`config.mk`:
```
export PLATFORM = asap7
export DESIGN_NAME = muldiv_unit
export DESIGN_NICKNAME = d
export VERILOG_FILES = /design/src/rtl/muldiv_unit.sv
export SDC_FILE = /design/constraint.sdc
export NUM_CORES = 1
export LEC_CHECK = 0
export ABC_AREA = 1
export BUFFER_PORTS_ARGS = -buffer_cell BUFx3_ASAP7_75t_R
export CAP_MARGIN = 5
export CORE_MARGIN = 1
export CORE_UTILIZATION = 60
export CORNER = BC
export CTS_BUF_LIST = BUFx2_ASAP7_75t_R BUFx4_ASAP7_75t_R BUFx8_ASAP7_75t_R
export DETAILED_ROUTE_END_ITERATION = 10
export PLACE_DENSITY = 0.81
export REMOVE_ABC_BUFFERS = 1
export SKIP_CTS_REPAIR_TIMING = 1
export SYNTH_ARGS = -nofsm -noshare
export SYNTH_HDL_FRONTEND = slang
export SYNTH_SLANG_ARGS = --single-unit
```
`constraint.sdc`:
```
# times in ps, capacitances in fF
create_clock -name clk -period 320 [get_ports clk]
set_input_delay 16 -clock clk [delete_from_list [all_inputs] [get_ports clk]]
set_output_delay 16 -clock clk [all_outputs]
set_load 1 [all_outputs]
```
`src/rtl/muldiv_unit.sv`:
```
// Iterative radix-2 RV32M multiply/divide unit with a start/busy/done handshake.
// Build option: define MULDIV_DIV_EN to include the divider (DIV/DIVU/REM/REMU).
module muldiv_unit #(
  parameter int XLEN = 32
) (
  input  logic            clk,
  input  logic            rst,
  input  logic            start,
  input  logic [2:0]      op,
  input  logic [XLEN-1:0] a,
  input  logic [XLEN-1:0] b,
  output logic            busy,
  output logic            done,
  output logic [XLEN-1:0] result,
  output logic            illegal
);

  localparam int CW = $clog2(XLEN + 1);

  typedef enum logic [1:0] {
    S_IDLE = 2'd0,
    S_CALC = 2'd1,
    S_FIX  = 2'd2
  } state_t;

  state_t            state_q, state_d;
  logic [2:0]        op_q, op_d;
  logic [XLEN-1:0]   opnd_q, opnd_d;
  logic [2*XLEN-1:0] acc_q, acc_d;
  logic [CW-1:0]     cnt_q, cnt_d;
  logic              neg_q, neg_d;
  logic              busy_q, busy_d;
  logic              done_q, done_d;
  logic              illegal_q, illegal_d;
  logic [XLEN-1:0]   result_q, result_d;

  // Operand conditioning at capture time
  logic            a_signed, b_signed, a_neg, b_neg, start_neg;
  logic [XLEN-1:0] a_mag, b_mag;

  always_comb begin
    a_signed = (op == 3'b001) || (op == 3'b010) || (op == 3'b100) || (op == 3'b110);
    b_signed = (op == 3'b001) || (op == 3'b100) || (op == 3'b110);
    a_neg    = a_signed & a[XLEN-1];
    b_neg    = b_signed & b[XLEN-1];
    a_mag    = a_neg ? -a : a;
    b_mag    = b_neg ? -b : b;
    // A zero divisor leaves the quotient all ones; keeping it unsigned yields -1 for DIV.
    if (!op[2])     start_neg = a_neg ^ b_neg;
    else if (op[1]) start_neg = a_neg;
    else            start_neg = (a_neg ^ b_neg) & (|b);
  end

  // Multiply step: acc holds {partial product, remaining multiplier bits}
  logic [XLEN:0]     mul_sum;
  logic [2*XLEN-1:0] mul_next, prod_fix;

  always_comb begin
    mul_sum  = {1'b0, acc_q[2*XLEN-1:XLEN]} + (acc_q[0] ? {1'b0, opnd_q} : '0);
    mul_next = {mul_sum, acc_q[XLEN-1:1]};
    prod_fix = neg_q ? -acc_q : acc_q;
  end

`ifdef MULDIV_DIV_EN
  // Restoring divide step: acc holds {remainder, dividend/quotient}
  logic [XLEN:0]     div_shift, div_diff;
  logic [2*XLEN-1:0] div_next;
  logic [XLEN-1:0]   quo_fix, rem_fix;

  always_comb begin
    div_shift = {acc_q[2*XLEN-1:XLEN], acc_q[XLEN-1]};
    div_diff  = div_shift - {1'b0, opnd_q};
    if (!div_diff[XLEN]) div_next = {div_diff[XLEN-1:0], acc_q[XLEN-2:0], 1'b1};
    else                 div_next = {div_shift[XLEN-1:0], acc_q[XLEN-2:0], 1'b0};
    quo_fix = neg_q ? -acc_q[XLEN-1:0] : acc_q[XLEN-1:0];
    rem_fix = neg_q ? -acc_q[2*XLEN-1:XLEN] : acc_q[2*XLEN-1:XLEN];
  end
`endif

  always_comb begin
    state_d   = state_q;
    op_d      = op_q;
    opnd_d    = opnd_q;
    acc_d     = acc_q;
    cnt_d     = cnt_q;
    neg_d     = neg_q;
    busy_d    = busy_q;
    done_d    = 1'b0;
    illegal_d = 1'b0;
    result_d  = result_q;
    case (state_q)
      S_IDLE: begin
        if (start) begin
          op_d   = op;
          opnd_d = b_mag;
          acc_d  = {{XLEN{1'b0}}, a_mag};
          neg_d  = start_neg;
          cnt_d  = CW'(XLEN);
          busy_d = 1'b1;
`ifdef MULDIV_DIV_EN
          state_d = S_CALC;
`else
          state_d = op[2] ? S_FIX : S_CALC;
`endif
        end
      end
      S_CALC: begin
        cnt_d = cnt_q - CW'(1);
`ifdef MULDIV_DIV_EN
        acc_d = op_q[2] ? div_next : mul_next;
`else
        acc_d = mul_next;
`endif
        if (cnt_q == CW'(1)) state_d = S_FIX;
      end
      S_FIX: begin
        state_d = S_IDLE;
        busy_d  = 1'b0;
        done_d  = 1'b1;
        if (!op_q[2]) begin
          result_d = (op_q[1:0] == 2'b00) ? prod_fix[XLEN-1:0] : prod_fix[2*XLEN-1:XLEN];
        end else begin
`ifdef MULDIV_DIV_EN
          result_d = op_q[1] ? rem_fix : quo_fix;
`else
          result_d  = '0;
          illegal_d = 1'b1;
`endif
        end
      end
      default: state_d = S_IDLE;
    endcase
  end

  always_ff @(posedge clk or posedge rst) begin
    if (rst) begin
      state_q   <= S_IDLE;
      op_q      <= '0;
      opnd_q    <= '0;
      acc_q     <= '0;
      cnt_q     <= '0;
      neg_q     <= 1'b0;
      busy_q    <= 1'b0;
      done_q    <= 1'b0;
      illegal_q <= 1'b0;
      result_q  <= '0;
    end else begin
      state_q   <= state_d;
      op_q      <= op_d;
      opnd_q    <= opnd_d;
      acc_q     <= acc_d;
      cnt_q     <= cnt_d;
      neg_q     <= neg_d;
      busy_q    <= busy_d;
      done_q    <= done_d;
      illegal_q <= illegal_d;
      result_q  <= result_d;
    end
  end

  assign busy    = busy_q;
  assign done    = done_q;
  assign result  = result_q;
  assign illegal = illegal_q;

endmodule
```
Word level (Yosys, flattened, before mapping) --
Index checks and enable logic that the tools add are counted.
Word-level totals: register bits after elaboration 143, bits of input ports 70, output and inout port bits 35, word-level logic and storage cells 63
Cells by class: add/subtract/negate cells 5, equal/unequal tests 9, muxes and demuxes 21, bitwise operators 4, reductions and logical operators 14
Operators with widths (count):
- two-way mux 32 bit | 5
- two-way mux 64 bit | 2
- case mux 64 bit (2 select lines) | 1
- negation 32 bit | 2
- negation 64 bit | 1
- adder 32 x 32 -> 33 bit | 1
- OR reduction 32 bit | 1
- case mux 6 bit (2 select lines) | 1
- AND reduction 2 bit | 4
- == test 3 bit (second input constant) | 2
- == test 6 x 1 -> 1 bit (second input constant) | 1
- two-way mux 1 bit | 6
- two-way mux 2 bit | 3
- two-way mux 6 bit | 1
- subtractor 6 x 1 -> 6 bit (second input constant) | 1
- logical OR 1 bit | 5
- zero test 2 bit | 2
- != test 2 bit (second input constant) | 2
- case mux 2 bit (2 select lines) | 1
- nonzero test 2 bit | 2
- bitwise AND 1 bit | 3
- == test 3 x 1 -> 1 bit (second input constant) | 1
- == test 3 x 2 -> 1 bit (second input constant) | 1
- == test 2 x 1 -> 1 bit (second input constant) | 1
- other kinds (3) | 3

Logic depth before layout (Yosys ltp) --
Gate-level depths: netlist (run 1).
depth after elaboration 9, depth in mapped cells 16, depth with buffers taken out 13

Worst setup path after synthesis (run 1) --
OpenSTA, ideal clock, no wires.
path kind reg2reg, from register acc_q[0], to register acc_q[43], setup time 14.7 ps, arrival 263.3 ps, required time 305.3 ps, setup slack 42.0 ps, cell stages (with the launch flop) 14, path buffers 3, period minus slack after synthesis 278.0 ps, path through DFFASRHQNx1 BUFx6f BUFx12f BUFx12f NOR2x1 NAND2x1 INVx1 FAx1 INVx1 NAND3x1 AOI21x1 OAI21x1 XOR2x2 AO22x2
Between the ends: cells in the longest elaborated chain, start to end 3
Ends and longest elaborated chain:
- start: declaration | line 29 | logic [2*XLEN-1:0] acc_q, acc_d;
- start signal: assignment | line 140 | acc_q <= '0;
- start signal: assignment | line 151 | acc_q <= acc_d;
- two-way mux 32 bit | line 59 | mul_sum = {1'b0, acc_q[2*XLEN-1:XLEN]} + (acc_q[0] ? {1'b0, opnd_q} : '0);
- adder 32 x 32 -> 33 bit | line 59
- case mux 64 bit (2 select lines) | line 91 | case (state_q)
No other way between the ends. A chain may end at the register's enable or synchronous reset.

Final worst setup path (run 1) --
from register acc_q[0], to register acc_q[54]
The elaborated chain is that of the path after synthesis.

==> summary.txt, run 1 <==
Logic synthesis
  • Mapped Cells: 1813
  • Ys async rst share: 100%
  • Seq cells post-synth: 143
  • Ys Warns: 1
  • Yosys top cell area share: roughly a quarter
  • Cell with the most instances after synthesis: INVx1
  • Yosys top cell by area: DFFASRHQNx1
  • Dominant cells by area after synthesis: DFFASRHQNx1, OAI21x1, NOR2x1, NAND2x1, AOI21x1
  • Synth cell count leaders: INVx1, NOR2x1, NAND2x1
  • Post-Syn Area: 213 um2
  • Sequential share of the synthesized area: between 20% and 30%
  • Main synth FF type: DFFASRHQNx1
  • Synth unique cells: 47
  • Synth Area per Inst: 0.118 um2

Floorplan
  • Core ar.: 350 um2
  • Die footprint: between 400 and 500 um2
  • Rows: just under 70
  • Top-Level Pins: between 100 and 150
  • Height of the chip: 20.9 um
  • Initial core utilization: 60.9%
  • Die W: 20.9 um

Clock network
  • Htree depth: 4
  • Worst skew pair latency: 63 ps
  • Clock transition at path regs: 15 ps
  • Buffer levels on the longest clock path: 2
  • Root buf cell: BUFx4
  • TritonCTS clock tree: done
  • Num CTS Buffers: 17
  • Sink Count: 143

Layout
  • Layout cell share with drive strength beyond 1: 28.1%
  • Post-Route Utilization: 69.9%
  • # nets final: between 2000 and 2500
  • Design Area, Final: 245 um2
  • N_diodes: 0
  • Post-Layout Cell Count: 2334
  • Layout area overhead: 14.8%

Pwr
  • Clock Power Share: 8.8%
  • Power share of the combinational group: 69.3%
  • Worst ir drop on vdd: between 0.008 and 0.009 V
  • Pwr/cell area: 27000 nW/um2
  • Switching Share: roughly 50%
  • Pint: 3.28 mW
  • Psw: around 3.3 mW
  • Seq pwr share: 21.9%
  • Leak: 136 nW

Global routing
  • GR peak layer: M2
  • GRT Util Overall: 13.7%
  • GR Overflow Total: 0
  • M4 Use GR: about 4.5%
  • Vias in the first global route: 14700
  • M2 global-route usage: between 30% and 40%
  • Largest net degree at the start of global routing: 100
  • Global-route wire length before repair: 7.60 mm
  • M3 Track Usage GR: 27.8%

STA
  • Finish-stage setup viols: 0
  • Fmax: between 3 and 4 GHz
  • Rel. slew slack: 21.9%
  • Slew Limit Fails: 0
  • Slew at the pin closest to its max-slew limit: 250 ps
  • RSZ-0062 raised after global routing: false
  • Worst Skew: 6.73 ps
  • Period utilization: 93.4%
  • Final worst slack: 21.2 ps
  • Final hold viol count: 0
  • Post-route setup TNS: 0 ps
  • Final Critical Period: 299 ps

Routing
  • Wl on M2: 1.69 mm
  • Initial DRC count: ~260
  • Drt via density: 7.32
  • Number of remaining DRC errors: 0
  • M3 wire length: 2.59 mm
  • Remaining antenna violation count: 0
  • WL/cell: about 2.2 um
  • First drt pass iteration count: 4
  • M4 wire len: roughly 730 um
  • WL final: 5.10 mm
  • Vias: 17100

Critical path
  • Crit path cell chain: BUFx6f, BUFx6f, NOR2x1, NAND2x1, NAND2x2, INVx2, NAND2x1, NOR2x1, AND2x2, NAND2x1, NAND2x1, AOI21x1, OAI21x1, OAI21x1
  • Worst path most repeated cell: NAND2x1
  • Reg2Reg Depth: 14
  • Arrival time of the worst setup path: roughly 350 ps
  • CP top delay family: simple AND/OR/NAND/NOR gates
  • RR Endpoint: acc_q[54]$_DFFE_PP0P_
  • Critical path capture point type: flop
  • Worst setup SP type: flop
  • Reg2Reg Setup Slack: between 20 and 25 ps
  • CP max stage cell: DFFASRHQNx1
  • Crit Path Class: flop to flop
  • Worst R2R Start: acc_q[0]$_DFFE_PP0P_
  • Critical path buffer and inverter count: 3
  • Max incr delay on CP: 51 ps
  • CP max FO: 25
  • CP startpoint: acc_q[0]$_DFFE_PP0P_
  • Req. time, crit path: 366 ps

Place
  • Placer Congestion: 0.635
  • Cell Area, Placed: approximately 230 um2
  • Cells after DPL: 2154
  • IO Port Bufs: about 100
  • Post-detailed-placement half-perimeter wirelength: 3.97 mm
  • Setup WS pre-CTS: 28.7 ps

Hold path
  • Hold Crit Class: input pin to asynchronous set/reset pin

Job
  • Max cap viols: 0

Run status
  • Status: finished clean
## worst max-delay path by stage
stage                       endpoint  slack, ps  cells past startpoint
6_report       acc_q[54]$_DFFE_PP0P_         21                     14
5_1_grt        acc_q[54]$_DFFE_PP0P_         12                     14
4_1_cts        acc_q[54]$_DFFE_PP0P_         24                     14
2_1_floorplan  acc_q[11]$_DFFE_PP0P_       -196                      4
3_3_place_gp   acc_q[56]$_DFFE_PP0P_         33                     14
3_5_place_dp   acc_q[54]$_DFFE_PP0P_         29                     14
## layer usage
| metal | vias to the layer above | share of wire [%] |
|---|---|---|
| M7 | - | 0 |
| M6 | 0 | 0 |
| M5 | 0 | 1.7 |
| M4 | 96 | 14 |
| M3 | 1215 | 51 |
| M2 | 9288 | 33 |
| M1 | 6496 | - |
## kinds of logic after synthesis
logic type                 Yosys count  share of synthesized area, %
other                                1                        0.0205
and+or+nand+nor                    672                          30.7
DFF                                143                          25.4
buffers and inverters              363                          9.10
xor gates and xnor gates            88                          6.63
adders and majority gates            1                        0.0957
AOI/OAI and AO/OA                  545                          28.1
## cell usage in the layout (no fill, tap or decap), types with 3 or more instances in the layout
master,count
AND3x1,56
AND4x1,24
OAI21x1,167
AO32x1,16
DFFASRHQNx1,143
OR3x1,6
OR2x2,14
NOR3x1,13
INVx2,15
INVx3,3
AO22x1,8
OR4x1,13
BUFx6f,5
NAND3x1,30
NAND2x1,181
AOI22x1,9
INVx5,6
NOR2x2,25
AO21x1,141
XOR2x2,74
AOI21x1,124
OAI22x1,24
NAND2x2,10
BUFx2,148
BUFx3,133
AND2x2,85
INVx1,272
XNOR2x2,12
TIEHIx1,143
AND2x4,3
NOR2x1,202
BUFx8,17
OA21x2,51
## power by group through the flow
stage | clock, mW | sequential, mW | combinational [mW]
finish | 0.582 | 1.45 | 4.59
global route | 0.601 | 1.46 | 4.75
CTS | 0.582 | 1.44 | 4.47
detailed placement | 0 | 1.45 | 4.45
global placement | 0 | 1.45 | 4.40
floorplan | 0 | 1.51 | 3.81
## state kept, by name, indices dropped and copies added (netlist names)
register and count:
result 32, neg_q 1, op_q 3, done 1, acc_q 64, cnt_q 6, busy 1, state_q 2
opnd_q 32, illegal 1
## area by class of cell
type                       count  area [um2]
multi-input combinational   1306         140
fill                        1836         105
sequential                   143        54.2
timing repair buffer         286        23.2
inverter                     286        12.7
tie                          143        6.25
tap                          138        4.02
clock buffer                  18        3.08
clock inverter                14        1.72
## per-stage QoR
step / hold slack, ps / total power, mW
floorplan: 18.8 / 5.32
global placement: 33.7 / 5.86
detailed placement: 33.6 / 5.91
CTS: -34.4 / 6.49
global route: 0.374 / 6.81
finish: 0.159 / 6.62
## worst register-to-register path: stages, from the launching register on
cell and delay (ps):
DFFASRHQNx1 51, BUFx6f 27, BUFx6f 29, NOR2x1 17, NAND2x1 13, NAND2x2 15, INVx2 10, NAND2x1 18
NOR2x1 19, AND2x2 20, NAND2x1 15, NAND2x1 15, AOI21x1 14, OAI21x1 9, OAI21x1 11
Note: power is estimated with default switching activity, not from simulation.
==> run 2, diff against run 1 <==
==> constraint.sdc (replaced) <==
# times in ps, capacitances in fF
create_clock -name clk -period 289 [get_ports clk]
set_input_delay 14.45 -clock clk [delete_from_list [all_inputs] [get_ports clk]]
set_output_delay 14.45 -clock clk [all_outputs]
set_load 1 [all_outputs]
==> run 2 against run 1 <==
Effect of this change:
- setup slack lost 14 ps
- non-clock buffer count grew 38
- power increased by 13%
- combinational power grew 15%
- clock skew down 0.52 ps
- via count rose by 1.7%
- global-route usage up 0.21 points
- sequential share of layout area down 0.38 points
==> summary.txt, run 2 (synthesized netlist as in run 1, its figures left out) <==
Run status
  • Status: finished clean

Routing
  • Remaining antenna violation count: 0
  • M3 wire length: 2.63 mm
  • WL final: 5.21 mm
  • Number of remaining DRC errors: 0
  • WL/cell: 2.20 um
  • First drt pass iteration count: 4
  • Vias: approximately 17000
  • Wl on M2: 1.67 mm
  • M4 wire len: 807 um
  • Drt via density: 7.33
  • Initial DRC count: around 310

Global routing
  • GRT Util Overall: 13.9%
  • Vias in the first global route: 15000
  • GR Overflow Total: 0
  • Global-route wire length before repair: just under 8 mm
  • Largest net degree at the start of global routing: 84

Place
  • Placer Congestion: 0.638
  • Cell Area, Placed: 232 um2
  • Setup WS pre-CTS: 16.5 ps
  • Post-detailed-placement half-perimeter wirelength: 4.07 mm
  • IO Port Bufs: 104

Layout
  • Post-Route Utilization: 71.1%
  • # nets final: 2292
  • Layout area overhead: 16.8%
  • Design Area, Final: 249 um2
  • Layout cell share with drive strength beyond 1: 29.3%
  • Commonest cells after routing, fill and taps aside: INVx1, NOR2x1, NAND2x1, OAI21x1, BUFx3
  • Reg with most FFs: acc_q
  • Number of flip-flops under the largest register name: 64
  • Commonest non-fill, non-tap cell in the layout: INVx1
  • N_diodes: 0

Clock network
  • Root buf cell: BUFx4
  • TritonCTS clock tree: done
  • Buffer levels on the longest clock path: 2
  • Worst skew pair latency: 63 ps
  • Htree depth: 4
  • Num CTS Buffers: 17
  • Clock transition at path regs: between 15 and 20 ps
  • Sink Count: about 140

Pwr
  • Psw: between 3 and 4 mW
  • Leak: 140 nW
  • Power share of the combinational group: 70.6%
  • Switching Share: 50.1%
  • Seq pwr share: 20.6%
  • Clock Power Share: 8.9%
  • Pwr/cell area: 30000 nW/um2
  • Worst ir drop on vdd: 0.0122 V
  • PnR Total Power: roughly 7.5 mW
  • Pint: 3.73 mW

STA
  • Finish-stage setup viols: 0
  • RSZ-0062 raised after global routing: false
  • Slew Limit Fails: 0
  • Slew at the pin closest to its max-slew limit: 212 ps
  • Final worst slack: 6.71 ps
  • Worst Skew: 6.20 ps
  • Fin Hold WS: ~1.2 ps
  • Period utilization: a little under 100%
  • Final Critical Period: 282 ps
  • Final hold viol count: 0
  • Fmax: between 3 and 4 GHz
  • Rel. slew slack: 33.9%

Floorplan
  • Core ar.: 350 um2
  • Height of the chip: ~21 um
  • Rows: slightly below 70
  • Die footprint: ~430 um2
  • Die W: between 20 and 25 um
  • Top-Level Pins: 105
  • Initial core utilization: 60.9%

Critical path
  • CP max FO: 13
  • Req. time, crit path: 335 ps
  • Worst setup SP type: flop
  • Critical path capture point type: flop
  • Crit Path Class: flop to flop
  • Arrival time of the worst setup path: 329 ps

Hold path
  • Hold Crit Class: input pin to flop

Job
  • Max cap viols: 0
[run 2: metal layers]
layer  track usage [%]  share of wire [%]  vias up
M1                   -                  -     6573
M2                32.7                 32     9360
M3                28.3                 51     1353
M4                4.49                 15       96
M5                2.25                1.9        0
M6                   0                  0        0
M7                   0                  0        -
[run 2: worst paths after layout]
check / endpoint / slack (ps) / cells past startpoint / from
setup / recovery: acc_q[56]$_DFFE_PP0P_ / 7 / 14 / acc_q[0]$_DFFE_PP0P_
hold / removal: acc_q[17]$_DFFE_PP0P_ / 1 / 5 / a[17]
setup reg to reg: acc_q[56]$_DFFE_PP0P_ / 7 / 14 / acc_q[0]$_DFFE_PP0P_
hold reg to reg: result[0]$_DFFE_PP0P_ / 39 / 1 / result[0]$_DFFE_PP0P_
max in group asynchronous: acc_q[61]$_DFFE_PP0P_ / 198 / 6 / rst
min in group asynchronous: cnt_q[2]$_DFFE_PP0P_ / 8 / 5 / rst
[run 2: through the flow]
stage	cells	setup TNS, ps
after global placement	2185	0
after CTS	2217	0
after floorplan	1878	-15869
after global routing	2372	0
final	2372	0
after detailed placement	2185	0
[run 2: layout make-up]
cell class / instances / area (um2)
sequential: 143 / 54.2
tap: 138 / 4.02
tie: 143 / 6.25
clock buffer: 18 / 3.08
fill: 1810 / 101
timing repair buffer: 324 / 26.7
clock inverter: 14 / 2.49
multi-input combinational: 1306 / 140
inverter: 286 / 12.7
[run 2: power by group through the flow]
stage | Clock, mW | Sequential, mW | Combinational, mW
3_3_place_gp | 0 | 1.54 | 5.06
4_1_cts | 0.666 | 1.53 | 5.12
2_1_floorplan | 0 | 1.67 | 4.22
6_report | 0.662 | 1.54 | 5.28
5_1_grt | 0.687 | 1.56 | 5.45
3_5_place_dp | 0 | 1.55 | 5.11
[run 2: critical path, stage by stage, from the launching register on]
cell and delay, ps:
DFFASRHQNx1 49, BUFx6f 23, BUFx6f 20, NOR2x2 11, NOR2x1 17, NOR2x2 17, NAND2x1 19, NOR2x1 13
INVx1 14, NOR2x1 12, AND2x2 19, NAND2x1 8, NAND2x1 11, AND2x2 18, OAI21x1 8
==> run 3, diff against run 2 <==
--- a/config.mk
+++ b/config.mk
@@ -13,7 +13,8 @@
 export CORNER = BC
 export CTS_BUF_LIST = BUFx2_ASAP7_75t_R BUFx4_ASAP7_75t_R BUFx8_ASAP7_75t_R
 export DETAILED_ROUTE_END_ITERATION = 10
-export PLACE_DENSITY = 0.81
+export GPL_TIMING_DRIVEN = 0
+export PLACE_DENSITY = 0.79
 export REMOVE_ABC_BUFFERS = 1
 export SKIP_CTS_REPAIR_TIMING = 1
 export SYNTH_ARGS = -nofsm -noshare
==> run 3 against run 2 <==
Effect of this change:
- the run now ends with negative setup slack unresolved
- global-route usage shrank 0.62 points
- sequential share of layout area shrank 0.33 points
- first-iteration DRC count grew 2.3%
- register-to-register slack lost 32 ps
==> summary.txt, run 3 (synthesized netlist as in run 1, its figures left out) <==
Run status
  • Status: finished with violations
  • Failing checks: negative setup slack

Layout
  • Layout cell share with drive strength beyond 1: 31.1%
  • Layout area overhead: 18.6%
  • Reg with most FFs: acc_q
  • Post-Route Utilization: between 70% and 80%
  • Fillcell total: 1736
  • Commonest non-fill, non-tap cell in the layout: INVx1
  • Number of flip-flops under the largest register name: 64
  • Post-Layout Cell Count: 2377
  • N_diodes: 0
  • Commonest cells after routing, fill and taps aside: INVx1, NOR2x1, NAND2x1, OAI21x1
  • # nets final: between 2000 and 2500

Floorplan
  • Initial core utilization: 60.9%
  • Top-Level Pins: 105
  • Core ar.: around 350 um2
  • Die W: 20.9 um
  • Die footprint: ~430 um2
  • Rows: 69
  • Height of the chip: about 21 um

Place
  • Placer Congestion: around 0.65
  • Post-detailed-placement half-perimeter wirelength: 3.90 mm
  • Cells after DPL: 2133
  • Setup WS pre-CTS: -214 ps
  • IO Port Bufs: between 100 and 150

Routing
  • Remaining antenna violation count: 0
  • Vias: approximately 17000
  • WL final: between 5 and 6 mm
  • Number of remaining DRC errors: 0
  • First drt pass iteration count: 4
  • Drt via density: 7.32
  • WL/cell: roughly 2.1 um
  • Initial DRC count: approximately 310

Clock network
  • Num CTS Buffers: 17
  • Worst skew pair latency: 61 ps
  • TritonCTS clock tree: done
  • Htree depth: 4
  • Buffer levels on the longest clock path: 2
  • Root buf cell: BUFx4
  • Sink Count: around 140
  • Clock transition at path regs: around 14 ps

Critical path
  • Reg2Reg Depth: 7
  • RR Endpoint: acc_q[0]$_DFFE_PP0P_
  • Reg2Reg Setup Slack: -25 ps
  • Req. time, crit path: 343 ps
  • CP max FO: 41
  • Crit Path Class: flop to flop
  • Worst R2R Start: state_q[1]$_DFFE_PP0P_
  • Critical path capture point type: flop
  • Worst setup SP type: flop
  • Arrival time of the worst setup path: 368 ps

Pwr
  • Leak: ~140 nW
  • Pwr/cell area: 30100 nW/um2
  • Worst ir drop on vdd: 0.00860 V

STA
  • Fmax: 3.18 GHz
  • Worst Skew: 4.70 ps
  • Final worst slack: -25.3 ps
  • Period utilization: 109%
  • Slew at the pin closest to its max-slew limit: around 180 ps
  • Final Critical Period: between 300 and 400 ps
  • Fin Hold WS: 2.53 ps
  • Slew Limit Fails: 0
  • Finish-stage setup viols: 31
  • Rel. slew slack: 43.5%
  • RSZ-0062 raised after global routing: true
  • Final hold viol count: 0

Global routing
  • Vias in the first global route: 14500
  • Global-route wire length before repair: 7.38 mm
  • GRT Util Overall: 13.3%
  • GR Overflow Total: 0
  • Largest net degree at the start of global routing: 58

Hold path
  • WHS Endpoint: acc_q[16]$_DFFE_PP0P_
  • Hold Crit Class: input pin to flop
  • Hold_sp: a[16]
  • Hold Crit Depth: 5

Job
  • Max cap viols: 0
==> run 3: where the power goes <==
group | internal (mW) | switching, mW
Clock | 0.302 | 0.316
Combinational | 2.36 | 2.99
Sequential | 1.17 | 0.461
==> run 3: routing by layer <==
layer  global-route usage [%]  wire, um  up-vias
M7                          0         0        -
M6                          0         0        0
M5                       2.34        85        0
M4                       3.04       655       87
M3                       26.9      2590     1271
M2                       32.3      1750     9455
M1                          -         -     6583
==> run 3: cell type report <==
type	count	area, um2	share of cell area (%)
Tie cell	143	6.25	2.47
Multi-Input combinational cell	1306	141	55.8
Timing Repair Buffer	329	29.7	11.8
Tap cell	138	4.02	1.59
Sequential cell	143	54.2	21.4
Inverter	286	13.1	5.17
Clock buffer	21	3.19	1.26
Clock inverter	11	1.41	0.559
==> run 3: critical path, stage by stage, from the launching register on <==
cell         delay (ps)
DFFASRHQNx1          43
BUFx6f               18
INVx3                26
AO21x2               44
BUFx16f              28
INVx3                44
OA211x2              49
AO21x1               17
==> run 3: worst max-delay path by stage <==
| stage | endpoint | start | cells after the start |
|---|---|---|---|
| global placement | acc_q[1]$_DFFE_PP0P_ | state_q[0]$_DFFE_PP0P_ | 4 |
| floorplan | acc_q[11]$_DFFE_PP0P_ | state_q[0]$_DFFE_PP0P_ | 4 |
| finish | acc_q[0]$_DFFE_PP0P_ | state_q[1]$_DFFE_PP0P_ | 7 |
| global route | acc_q[41]$_DFFE_PP0P_ | acc_q[0]$_DFFE_PP0P_ | 14 |
| CTS | acc_q[4]$_DFFE_PP0P_ | state_q[1]$_DFFE_PP0P_ | 8 |
| detailed placement | acc_q[4]$_DFFE_PP0P_ | state_q[1]$_DFFE_PP0P_ | 8 |
==> run 3: metrics by stage <==
| step | power, mW | instance area (um2) | setup TNS [ps] |
|---|---|---|---|
| after detailed placement | 6.61 | 230 | -9776 |
| after global routing | 7.82 | 253 | -462 |
| final | 7.60 | 253 | -322 |
| after floorplan | 5.90 | 213 | -15869 |
| after CTS | 7.22 | 234 | -10293 |
| after global placement | 6.65 | 226 | -37564 |
